--- src/rtl/mmio_bus_master.sv ---
// mmio_bus_master: FIFO-buffered initiator for the single-cycle MMIO bus, one access at a time.
// Read-modify-write support is compiled in when MMIO_RMW_EN is defined.
module mmio_bus_master #(
   parameter int unsigned FIFO_DEPTH = 4,
   parameter int unsigned ADDR_W     = 32,
   parameter int unsigned DATA_W     = 32
) (
   input  logic              i_clk,
   input  logic              i_rst,
   input  logic              i_cmd_valid,
   output logic              o_cmd_ready,
   input  logic              i_cmd_write,
   input  logic              i_cmd_rmw,
   input  logic [ADDR_W-1:0] i_cmd_addr,
   input  logic [DATA_W-1:0] i_cmd_wdata,
   input  logic [DATA_W-1:0] i_cmd_mask,
   output logic              o_rsp_valid,
   input  logic              i_rsp_ready,
   output logic [DATA_W-1:0] o_rsp_rdata,
   output logic              o_rsp_write,
   output logic [ADDR_W-1:0] o_mem_addr,
   output logic [DATA_W-1:0] o_mem_wdata,
   output logic              o_mem_we,
   output logic              o_mem_re,
   input  logic [DATA_W-1:0] i_mem_rdata,
   output logic              o_busy
);
   localparam int unsigned PTR_W = $clog2(FIFO_DEPTH);
   localparam logic [PTR_W:0] DEPTH_CNT = FIFO_DEPTH[PTR_W:0];

`ifdef MMIO_RMW_EN
   typedef enum logic [1:0] {StIdle, StAccess, StRmwWr, StResp} state_t;
`else
   typedef enum logic [1:0] {StIdle, StAccess, StResp} state_t;
`endif

   state_t r_state, w_state_d;

   logic              r_fifo_write [FIFO_DEPTH];
   logic [ADDR_W-1:0] r_fifo_addr  [FIFO_DEPTH];
   logic [DATA_W-1:0] r_fifo_wdata [FIFO_DEPTH];
`ifdef MMIO_RMW_EN
   logic              r_fifo_rmw   [FIFO_DEPTH];
   logic [DATA_W-1:0] r_fifo_mask  [FIFO_DEPTH];
   logic              r_cur_rmw;
   logic [DATA_W-1:0] r_cur_mask;
`endif
   logic [PTR_W-1:0]  r_wr_ptr, r_rd_ptr;
   logic [PTR_W:0]    r_count;
   logic              r_cur_write;
   logic [ADDR_W-1:0] r_mem_addr;
   logic [DATA_W-1:0] r_mem_wdata;
   logic [DATA_W-1:0] r_rsp_rdata;

   logic w_full, w_empty, w_push, w_pop, w_access_read;
   logic w_mem_we, w_mem_re, w_rsp_valid;

   assign w_full  = (r_count == DEPTH_CNT);
   assign w_empty = (r_count == '0);
   assign w_push  = i_cmd_valid && !w_full;
   assign w_pop   = (r_state == StIdle) && !w_empty;

`ifdef MMIO_RMW_EN
   assign w_access_read = !r_cur_write || r_cur_rmw;
`else
   assign w_access_read = !r_cur_write;
   logic w_unused;
   assign w_unused = ^{i_cmd_rmw, i_cmd_mask};
`endif

   // Payload storage needs no reset; only pointers and count define validity.
   always_ff @(posedge i_clk) begin
      if (w_push) begin
         r_fifo_write[r_wr_ptr] <= i_cmd_write;
         r_fifo_addr[r_wr_ptr]  <= i_cmd_addr;
         r_fifo_wdata[r_wr_ptr] <= i_cmd_wdata;
`ifdef MMIO_RMW_EN
         r_fifo_rmw[r_wr_ptr]   <= i_cmd_rmw;
         r_fifo_mask[r_wr_ptr]  <= i_cmd_mask;
`endif
      end
   end

   always_ff @(posedge i_clk or posedge i_rst) begin
      if (i_rst) begin
         r_wr_ptr <= '0;
         r_rd_ptr <= '0;
         r_count  <= '0;
      end else begin
         if (w_push) r_wr_ptr <= r_wr_ptr + 1'b1;
         if (w_pop)  r_rd_ptr <= r_rd_ptr + 1'b1;
         if (w_push && !w_pop)      r_count <= r_count + 1'b1;
         else if (!w_push && w_pop) r_count <= r_count - 1'b1;
      end
   end

   always_ff @(posedge i_clk or posedge i_rst) begin
      if (i_rst) r_state <= StIdle;
      else       r_state <= w_state_d;
   end

   always_ff @(posedge i_clk or posedge i_rst) begin
      if (i_rst) begin
         r_cur_write <= 1'b0;
         r_mem_addr  <= '0;
         r_mem_wdata <= '0;
         r_rsp_rdata <= '0;
`ifdef MMIO_RMW_EN
         r_cur_rmw   <= 1'b0;
         r_cur_mask  <= '0;
`endif
      end else begin
         if (w_pop) begin
            r_cur_write <= r_fifo_write[r_rd_ptr];
            r_mem_addr  <= r_fifo_addr[r_rd_ptr];
            r_mem_wdata <= r_fifo_wdata[r_rd_ptr];
`ifdef MMIO_RMW_EN
            r_cur_rmw   <= r_fifo_rmw[r_rd_ptr] && r_fifo_write[r_rd_ptr];
            r_cur_mask  <= r_fifo_mask[r_rd_ptr];
`endif
         end
         if (r_state == StAccess) begin
            r_rsp_rdata <= w_access_read ? i_mem_rdata : '0;
`ifdef MMIO_RMW_EN
            // r_mem_wdata still holds the command data here; merge it into the read value.
            if (r_cur_rmw) r_mem_wdata <= (i_mem_rdata & ~r_cur_mask) | (r_mem_wdata & r_cur_mask);
`endif
         end
      end
   end

   always_comb begin
      w_state_d   = r_state;
      w_mem_we    = 1'b0;
      w_mem_re    = 1'b0;
      w_rsp_valid = 1'b0;
      unique case (r_state)
         StIdle: begin
            if (!w_empty) w_state_d = StAccess;
         end
         StAccess: begin
            w_mem_re  = w_access_read;
            w_mem_we  = !w_access_read;
`ifdef MMIO_RMW_EN
            w_state_d = r_cur_rmw ? StRmwWr : StResp;
`else
            w_state_d = StResp;
`endif
         end
`ifdef MMIO_RMW_EN
         StRmwWr: begin
            w_mem_we  = 1'b1;
            w_state_d = StResp;
         end
`endif
         StResp: begin
            w_rsp_valid = 1'b1;
            if (i_rsp_ready) w_state_d = StIdle;
         end
         default: w_state_d = StIdle;
      endcase
   end

   assign o_cmd_ready = !w_full;
   assign o_rsp_valid = w_rsp_valid;
   assign o_rsp_rdata = r_rsp_rdata;
   assign o_rsp_write = r_cur_write;
   assign o_mem_addr  = r_mem_addr;
   assign o_mem_wdata = r_mem_wdata;
   assign o_mem_we    = w_mem_we;
   assign o_mem_re    = w_mem_re;
   assign o_busy      = (r_state != StIdle) || !w_empty;
endmodule
--- config.mk ---
export PLATFORM = ihp-sg13g2
export DESIGN_NAME = mmio_bus_master
export DESIGN_NICKNAME = d
export VERILOG_FILES = /design/src/rtl/mmio_bus_master.sv
export SDC_FILE = /design/constraint.sdc
export NUM_CORES = 1
export LEC_CHECK = 0
export ABC_AREA = 1
export ABC_CLOCK_PERIOD_IN_PS = 2340
export BUFFER_PORTS_ARGS = -buffer_cell sg13g2_buf_4
export CAP_MARGIN = 20
export CELL_PAD_IN_SITES_DETAIL_PLACEMENT = 2
export CELL_PAD_IN_SITES_GLOBAL_PLACEMENT = 2
export CORE_UTILIZATION = 34
export DETAILED_ROUTE_END_ITERATION = 16
export PLACE_DENSITY_LB_ADDON = 0.1
export SYNTH_ARGS = -nofsm -noshare
export SYNTH_HDL_FRONTEND = slang
export SYNTH_SLANG_ARGS = --single-unit
--- constraint.sdc ---
create_clock -name i_clk -period 2.34 [get_ports i_clk]
set_input_delay 0.468 -clock i_clk [delete_from_list [all_inputs] [get_ports i_clk]]
set_output_delay 0.468 -clock i_clk [all_outputs]
set_load 0.1 [all_outputs]
==> flow_summary.json, run 1 <==
{
  "power.density_mw_per_mm2": 763,
  "track_usage_pct": 7.99,
  "die_x_um": 342,
  "end_kind": "output pin",
  "crit_fanout": 6,
  "yosys.area.top_type": "dfrbpq_1",
  "hp-class": "reg -> reg",
  "cts_htree_levels": 3,
  "syn_to_final_growth_pct": 20.7,
  "clock-sinks": 366,
  "ctsRootBufferMaster": "buf_16",
  "ctsHoldBuffers": 0,
  "hold_viol": 0,
  "final_common_cell": "nand2_1",
  "fin_nets": 2668,
  "initial_core_util_pct": 34.6,
  "ys.flop_type": "dfrbpq_1",
  "reg2reg_depth": 8,
  "ys_types": 24,
  "r2r-end": "r_fifo_addr[2][20]$_DFFE_PP_",
  "syn_area_mm2": 0.0320,
  "wl_per_cell_um": 28.1,
  "reg2reg_from": "r_count[0]$_DFFE_PP0P_",
  "ys_warn_count": 1,
  "drv_fanout": 0,
  "vias": 13400,
  "final_layout_size_suffix_gt1_share_pct": 16.8,
  "setup_viol": 0,
  "synth_top_area_share_pct": 56.0,
  "hold_path_depth": 2,
  "startpoint_type": "flip-flop",
  "avgSynthCellArea_um2": 16.5,
  "slew_headroom_pct": 84.6,
  "max_cap_viol_count": 0,
  "grt_setup_unrepaired": "no",
  "r2r_slack_ps": 690,
  "cts-root-to-sink-buffers": 3,
  "synth_area_leaders": "dfrbpq_1, nand2_1, o21ai_1, nand2_2, nor2_1",
  "grt_pass1_vias": 15400,
  "cp.arrival_ps": 1210,
  "period_share_pct": 71.5,
  "worst_pin_slew_ps": 386,
  "path_clk_slew_ps": 20,
  "synth_seq_cells": 366,
  "ant_nets": 0,
  "wl_mm": 71.3,
  "final_cell_mix": "nand2_1, dfrbpq_1, tiehi",
  "seq_area_frac_synth_pct": 56.0,
  "antenna_found_initial": 0,
  "viasPerCell": 5.30,
  "irDropWorstVdd_v": 0.0268,
  "status": "completed",
  "io_buffers": 202,
  "clk_latency_ps": 290,
  "fin_crit_ps": 1670,
  "die_area_mm2": 0.117,
  "taps": 0,
  "fin_skew_ps": 5.48,
  "die_height_um": 342,
  "place_congestion": 0.471,
  "p_leak_nw": 3520,
  "worstHoldStart": "r_fifo_wdata[1][8]$_DFFE_PP_",
  "dp_hpwl_mm": 55.4,
  "fmax_mhz": 598,
  "fin_ws_ps": 667,
  "fill_cells": 6208,
  "synthCells": 1944,
  "place_inst": 2477,
  "antennaDiodeCount": 0,
  "hold_ws_ps": 286,
  "grt_max_degree": 9,
  "setup-tns-final_ps": 0,
  "core_region_area_mm2": 0.0926,
  "rows": 80,
  "drt-pass1-iter-count": 4,
  "cts_setup_buffers": 0,
  "cts_tree": "done",
  "drtIter0Drc": 455,
  "hold_path_end": "r_fifo_wdata[1][8]$_DFFE_PP_",
  "drc": 0,
  "fin_cells": 2535,
  "overflow": 0,
  "preCtsSetupSlack_ps": 375,
  "grt_pass1_wl_mm": 111,
  "critPathKind": "reg -> out",
  "cp.required_ps": 1870,
  "post_cts_resized": 0,
  "slew_violations": 0,
  "cts_made_buffers": 55,
  "io_pins": 236
}
## stage by stage
stage                     instance area (µm²)  power (W)  util (%)
after CTS                               38700     0.0298      41.7
after global placement                  36100     0.0239      38.9
after global routing                    38700     0.0312      41.7
final                                   38700     0.0295      41.7
after floorplan                         33900     0.0216         -
after detailed placement                36100     0.0242      38.9
## where the power goes
group | internal [W] | total, W | switching, W
Sequential | 0.0126 | 0.0137 | 0.00106
Combinational | 0.00332 | 0.0103 | 0.00703
Clock | 0.00354 | 0.00547 | 0.00192
Total | 0.0195 | 0.0295 | 0.0100
## sequential cells by signal (all words and copies together) (netlist names)
signal / count
o_mem_addr: 32
r_fifo_wdata: 128
r_count: 3
r_wr_ptr: 2
o_rsp_rdata: 32
r_fifo_addr: 128
r_state: 2
r_fifo_write: 4
r_rd_ptr: 2
o_rsp_write: 1
o_mem_wdata: 32
## cell usage after synthesis (14+ instances only)
| cell | n |
|---|---|
| inv_1 | 170 |
| buf_2 | 22 |
| o21ai_1 | 229 |
| dfrbpq_1 | 366 |
| a22oi_1 | 65 |
| buf_1 | 31 |
| buf_8 | 39 |
| buf_4 | 20 |
| nand2_1 | 418 |
| nor2_1 | 203 |
| buf_16 | 14 |
| nand3_1 | 70 |
| nand2_2 | 146 |
| nand2b_1 | 131 |
## critical path, cell delays in order, from the launching register on
cell      delay (ps)
dfrbpq_1         190
inv_1             50
nor2_1           240
inv_2             90
nor2_2           130
buf_4            210
## layer usage
layer   wire (µm)  share of wire [%]  GRT usage [%]
Metal5          0                  0              0
Metal4        236               0.33         0.0397
Metal2      38700                 54           19.2
Metal3      32300                 45           13.2
## worst max path at each step
stage	to	slack, ps	start	cells after the start
5_1_grt	o_mem_re	500	r_state[0]$_DFFE_PP0P_	5
2_1_floorplan	o_mem_we	670	o_rsp_write$_DFFE_PP0P_	1
6_report	o_mem_re	670	r_state[0]$_DFFE_PP0P_	5
3_3_place_gp	r_fifo_wdata[2][15]$_DFFE_PP_	410	i_cmd_valid	9
4_1_cts	o_mem_re	590	r_state[0]$_DFFE_PP0P_	5
3_5_place_dp	r_fifo_addr[2][20]$_DFFE_PP_	380	i_cmd_valid	9
## area by class of cell
type | count | area [µm²] | share of cell area (%)
timing repair buffer | 400 | 4420 | 11.4
clock buffer | 57 | 2590 | 6.69
clock inverter | 1 | 7.26 | 0.0188
multi-input combinational | 1277 | 10900 | 28.1
sequential | 366 | 17900 | 46.4
tie | 260 | 1890 | 4.88
inverter | 174 | 963 | 2.49
## logic make-up (layout without fill, tap and decap cells)
family                    Yosys count  after routing  share of synthesized area [%]
AOI/OAI and AO/OA                 297            297                           8.79
xor gates and xnor gates            3              3                          0.136
buffers and inverters             300            632                           10.1
DFF                               366            366                           56.0
other                               1            260                         0.0227
and+or+nand+nor                   977            977                           25.0
No activity file was read; power rests on OpenSTA's default activity.
==> run 2, diff against run 1 <==
--- a/config.mk
+++ b/config.mk
@@ -6,7 +6,7 @@
 export NUM_CORES = 1
 export LEC_CHECK = 0
 export ABC_AREA = 1
-export ABC_CLOCK_PERIOD_IN_PS = 2340
+export ABC_CLOCK_PERIOD_IN_PS = 1400
 export BUFFER_PORTS_ARGS = -buffer_cell sg13g2_buf_4
 export CAP_MARGIN = 20
 export CELL_PAD_IN_SITES_DETAIL_PLACEMENT = 2
==> constraint.sdc (replaced) <==
create_clock -name i_clk -period 1.4 [get_ports i_clk]
set_input_delay 0.28 -clock i_clk [delete_from_list [all_inputs] [get_ports i_clk]]
set_output_delay 0.28 -clock i_clk [all_outputs]
set_load 0.1 [all_outputs]
==> run 2 against run 1 <==
Setup slack worse by 540 ps. Combinational power increased by 77%. Routed wire length increased by 2.6%. Cell area grew 2.4%. Total power grew 70%. Largest cell class unchanged. Largest power group unchanged.
==> flow_summary.json, run 2 (same netlist as run 1, synthesis figures left out) <==
{
  "status": "completed",
  "die_area_mm2": 0.117,
  "startpoint_type": "flip-flop",
  "hold_viol": 0,
  "p_leak_nw": 3490,
  "grt_pass1_wl_mm": 113,
  "clk_latency_ps": 290,
  "preCtsSetupSlack_ps": -14.0,
  "final_common_cell": "nand2_1",
  "drtIter0Drc": 474,
  "crit_fanout": 8,
  "critPathKind": "reg -> reg",
  "irDropWorstVdd_v": 0.0467,
  "setup_viol": 0,
  "fin_ws_ps": 124,
  "die_x_um": 342,
  "clock-sinks": 366,
  "initial_core_util_pct": 34.6,
  "fin_nets": 2712,
  "period_share_pct": 91.2,
  "cp.required_ps": 1560,
  "fill_cells": 6121,
  "syn_to_final_growth_pct": 23.6,
  "cts_made_buffers": 55,
  "drc": 0,
  "slew_headroom_pct": 89.6,
  "drv_fanout": 0,
  "ant_nets": 0,
  "final_layout_size_suffix_gt1_share_pct": 19.7,
  "power.density_mw_per_mm2": 1270,
  "antenna_found_initial": 0,
  "cts_tree": "done",
  "wl_mm": 73.1,
  "wl_per_cell_um": 28.3,
  "taps": 0,
  "io_pins": 236,
  "grt_max_degree": 9,
  "reg.largest.list": "r_fifo_addr (128), r_fifo_wdata (128)",
  "max_cap_viol_count": 0,
  "reg2reg_depth": 8,
  "fin_skew_ps": 4.65,
  "track_usage_pct": 8.21,
  "overflow": 0,
  "grt_pass1_vias": 15800,
  "worst_pin_slew_ps": 261,
  "p_total_w": 0.0503,
  "vias": 13500,
  "fmax_mhz": 784,
  "fin_crit_ps": 1280,
  "cp.arrival_ps": 1440,
  "antennaDiodeCount": 0,
  "rows": 80,
  "cts_htree_levels": 3,
  "viasPerCell": 5.24,
  "end_kind": "flip-flop",
  "cts-root-to-sink-buffers": 3,
  "die_height_um": 342,
  "slew_violations": 0,
  "final_cell_mix": "nand2_1, dfrbpq_1, tiehi",
  "grt_setup_unrepaired": "yes",
  "dp_hpwl_mm": 57.5,
  "hold_path_depth": 3,
  "ctsRootBufferMaster": "buf_16",
  "drt-pass1-iter-count": 7,
  "path_clk_slew_ps": 30,
  "io_buffers": 202,
  "place_congestion": 0.478,
  "core_region_area_mm2": 0.0926,
  "hp-class": "in -> reg"
}
## run 2: critical path: stages (launching register included)
cell and delay, ps:
dfrbpq_1 200, nor2_2 90, a21oi_2 110, nand3_1 210, buf_8 150, buf_2 130
buf_1 140, nand2_1 50, nand2_1 70
## run 2: final timing paths
| kind | startpoint | to | slack (ps) |
|---|---|---|---|
| worst max register to register | r_count[1]$_DFFE_PP0P_ | r_fifo_addr[0][23]$_DFFE_PP_ | 120 |
| max in group asynchronous | i_rst | o_rsp_rdata[22]$_DFFE_PP0P_ | 740 |
| worst max-delay path | r_count[1]$_DFFE_PP0P_ | r_fifo_addr[0][23]$_DFFE_PP_ | 120 |
| worst min register to register | r_fifo_addr[1][21]$_DFFE_PP_ | r_fifo_addr[1][21]$_DFFE_PP_ | 280 |
| min in group asynchronous | i_rst | r_state[0]$_DFFE_PP0P_ | 230 |
| worst min-delay path | i_cmd_addr[1] | r_fifo_addr[0][1]$_DFFE_PP_ | 160 |
## run 2: stage by stage
step / area, µm² / hold WS, ps / TNS, ps / util, % / instances
finish: 39600 / 158 / 0 / 42.8 / 2579
detailed placement: 36900 / 280 / -23.3 / 39.9 / 2516
global placement: 36900 / 276 / 0 / 39.9 / 2516
global route: 39600 / 97.6 / -32.9 / 42.8 / 2579
floorplan: 33900 / 265 / 0 / - / 2203
CTS: 39500 / 96.3 / 0 / 42.7 / 2574
## run 2: layout make-up
| type | count | area, µm² | share of cell area (%) |
|---|---|---|---|
| Tie cell | 260 | 1890 | 4.77 |
| Timing Repair Buffer | 444 | 5350 | 13.5 |
| Multi-Input combinational cell | 1277 | 10900 | 27.5 |
| Sequential cell | 366 | 17900 | 45.3 |
| Inverter | 174 | 967 | 2.44 |
| Clock buffer | 57 | 2590 | 6.53 |
| Clock inverter | 1 | 7.26 | 0.0183 |
## run 2: layer usage
layer   track usage [%]  vias to the layer above  routed length (µm)  share of wire, %
Metal1                -                     7423                   -                 -
Metal3             13.4                       30               32600                45
Metal2             20.1                     6071               40400                55
Metal5                0                        -                   0                 0
Metal4                0                        0                 144              0.20
## run 2: timing repair
item | in CTS | in global routing
gates resized for setup | 2 | 7
setup buffers | 0 | 5
pin swaps | 0 | 5
hold buffers | 0 | 0
endpoints found under the setup margin | 2 | 71
## run 2: power breakdown
group	switching (W)	internal [W]
combinational	0.0120	0.00628
sequential	0.00179	0.0211
clock	0.00323	0.00592
total	0.0170	0.0333
==> run 3, diff against run 2 <==
--- a/config.mk
+++ b/config.mk
@@ -5,7 +5,6 @@
 export SDC_FILE = /design/constraint.sdc
 export NUM_CORES = 1
 export LEC_CHECK = 0
-export ABC_AREA = 1
 export ABC_CLOCK_PERIOD_IN_PS = 1400
 export BUFFER_PORTS_ARGS = -buffer_cell sg13g2_buf_4
 export CAP_MARGIN = 20
==> run 3 against run 2 <==
Sequential share of layout area up 4.1 points. Largest cell class unchanged. Clock power decreased by 1%. Core utilization grew 0.73 points. Critical endpoint is now o_mem_wdata[15]$_DFFE_PP0P_. Hold slack improved by 20 ps. Critical path depth is 3 lower. Via count shrank 35%. Synthesized cell count shrank 50%. Total power is 1.2% lower. Combinational power down 5%. Routed wire length shrank 27%. Flip-flop and latch count is the same.
==> flow_summary.json, run 3 <==
{
  "ys_warn_count": 1,
  "ant_nets": 0,
  "clk_latency_ps": 280,
  "fin_cells": 1543,
  "cp.required_ps": 1550,
  "slew_violations": 0,
  "fin_skew_ps": 6.32,
  "hold_viol": 0,
  "cts_htree_levels": 3,
  "r2r_slack_ps": 130,
  "ctsHoldBuffers": 0,
  "switching_share_pct": 27.9,
  "synth_seq_cells": 366,
  "rows": 76,
  "status": "completed",
  "yosys.area.top_type": "dfrbpq_1",
  "cp.arrival_ps": 1420,
  "avgSynthCellArea_um2": 29.9,
  "antenna_found_initial": 0,
  "final_cell_mix": "dfrbpq_1, mux2_1, tiehi",
  "cts_made_buffers": 55,
  "p_leak_nw": 3220,
  "die_x_um": 326,
  "reg.largest.list": "r_fifo_addr (128), r_fifo_wdata (128)",
  "end_kind": "flip-flop",
  "drc": 0,
  "grt_max_degree": 9,
  "wl_mm": 53.4,
  "antennaDiodeCount": 0,
  "synth_area_leaders": "dfrbpq_1, mux2_1, mux4_1, buf_16, nand2_1",
  "io_buffers": 202,
  "slowest_stage": "buf_1",
  "worstHoldStart": "i_mem_rdata[23]",
  "die_area_mm2": 0.107,
  "critPathKind": "reg -> reg",
  "grt_pass1_wl_mm": 81.5,
  "route.metal3.wl_mm": 25.9,
  "irDropWorstVdd_v": 0.0141,
  "reg2reg_depth": 5,
  "cts-root-to-sink-buffers": 3,
  "worst_pin_slew_ps": 304,
  "critPathMaxStageDelay_ps": 230,
  "power.density_mw_per_mm2": 1370,
  "path_clk_slew_ps": 20,
  "cts_setup_buffers": 0,
  "netSwitchingPower_w": 0.0138,
  "crit_fanout": 8,
  "p_seq_share_pct": 47.0,
  "initial_core_util_pct": 34.5,
  "drtIter0Drc": 261,
  "wl_per_cell_um": 34.6,
  "setup-tns-final_ps": 0,
  "dp_hpwl_mm": 40.8,
  "fin_crit_ps": 1270,
  "final_common_cell": "dfrbpq_1",
  "syn_area_mm2": 0.0289,
  "clock-sinks": 366,
  "syn_to_final_growth_pct": 25.9,
  "wl_metal2_mm": 27.4,
  "place_congestion": 0.486,
  "synth_common_cells": "dfrbpq_1, mux2_1, nand2_1",
  "vias": 8790,
  "final_layout_size_suffix_gt1_share_pct": 22.0,
  "cp_cell_sequence": "nor2_2 -> nor2b_1 -> buf_8 -> buf_1 -> mux2_1",
  "synthCells": 966,
  "ys_types": 27,
  "grt_pass1_vias": 10500,
  "setup_viol": 0,
  "slew_headroom_pct": 87.9,
  "wl_metal4_um": 78,
  "core_region_area_mm2": 0.0836,
  "track_usage_pct": 6.63,
  "hp-class": "in -> reg",
  "synth_top_area_share_pct": 62.1,
  "fmax_mhz": 790,
  "ctsRootBufferMaster": "buf_16",
  "grt_setup_unrepaired": "no",
  "reg2reg_from": "r_state[1]$_DFFE_PP0P_",
  "p_int_w": 0.0358,
  "drt-pass1-iter-count": 4,
  "hold_path_depth": 3,
  "hold_path_end": "o_rsp_rdata[23]$_DFFE_PP0P_",
  "power_frac_comb_pct": 34.9,
  "overflow": 0,
  "io_pins": 236,
  "taps": 0,
  "drv_fanout": 0,
  "clkPwrFrac_pct": 18.2,
  "fin_nets": 1676,
  "startpoint_type": "flip-flop",
  "place_inst": 1485,
  "r2r-end": "o_mem_wdata[15]$_DFFE_PP0P_",
  "cts_tree": "done",
  "max_cap_viol_count": 0,
  "seq_area_frac_synth_pct": 62.1,
  "die_height_um": 326,
  "yosysMostFrequentCell": "dfrbpq_1",
  "viasPerCell": 5.70,
  "post_cts_resized": 0,
  "period_share_pct": 90.4,
  "ys.flop_type": "dfrbpq_1"
}
run 3: worst max-delay path: cells and delay by family (launching register included):
family | cells | cell delay (ps)
DFF | 1 | 190
buffers and inverters | 2 | 380
muxes | 1 | 210
and+or+nand+nor | 2 | 360
run 3: per-layer routing:
metal   global-route usage, %  share of wire, %  vias up
Metal1                      -                 -     4768
Metal2                   15.0                51     4014
Metal3                   11.7                48        8
Metal4                      0              0.15        0
Metal5                      0                 0        -
run 3: per-stage QoR:
| stage | hold WS [ps] | total power [W] | area (µm²) | setup slack, ps | utilization (%) |
|---|---|---|---|---|---|
| after floorplan | 287 | 0.0367 | 30800 | 138 | - |
| after global placement | 275 | 0.0409 | 33700 | 60.7 | 40.4 |
| after detailed placement | 280 | 0.0411 | 33700 | 44.6 | 40.4 |
| after CTS | 123 | 0.0503 | 36300 | 69.3 | 43.5 |
| after global routing | 123 | 0.0519 | 36300 | 13.9 | 43.5 |
| final | 178 | 0.0497 | 36300 | 135 | 43.5 |
run 3: cells by family after synthesis:
kind of cell / synth area share, %
AO/OA/AOI/OAI: 1.23
flip-flops: 62.1
other: 0.0251
AND/OR/NAND/NOR: 2.52
multiplexers: 28.9
XOR/XNOR: 0.251
buffers and inverters: 4.92
run 3: worst max-delay path by stage:
stage	to	cells past startpoint	start
5_1_grt	o_mem_wdata[16]$_DFFE_PP0P_	5	r_state[1]$_DFFE_PP0P_
2_1_floorplan	o_mem_we	3	o_rsp_write$_DFFE_PP0P_
4_1_cts	o_mem_we	3	r_state[1]$_DFFE_PP0P_
3_5_place_dp	r_fifo_addr[3][12]$_DFFE_PP_	7	i_cmd_valid
3_3_place_gp	r_fifo_addr[3][11]$_DFFE_PP_	7	i_cmd_valid
6_report	o_mem_wdata[15]$_DFFE_PP0P_	5	r_state[1]$_DFFE_PP0P_
run 3: power groups by stage:
stage	clock, W	sequential (W)	combinational (W)
floorplan	0	0.0272	0.00949
global placement	0	0.0234	0.0174
detailed placement	0	0.0235	0.0176
CTS	0.00922	0.0234	0.0177
global route	0.00960	0.0238	0.0185
finish	0.00903	0.0233	0.0173
run 3: area by class of cell:
cell class / instances / area [µm²]
Clock inverter: 1 / 7.26
Multi-Input combinational cell: 525 / 9520
Sequential cell: 366 / 17900
Inverter: 4 / 27.2
Clock buffer: 57 / 2590
Fill cell: 4946 / 47200
Tie cell: 260 / 1890
Timing Repair Buffer: 330 / 4390
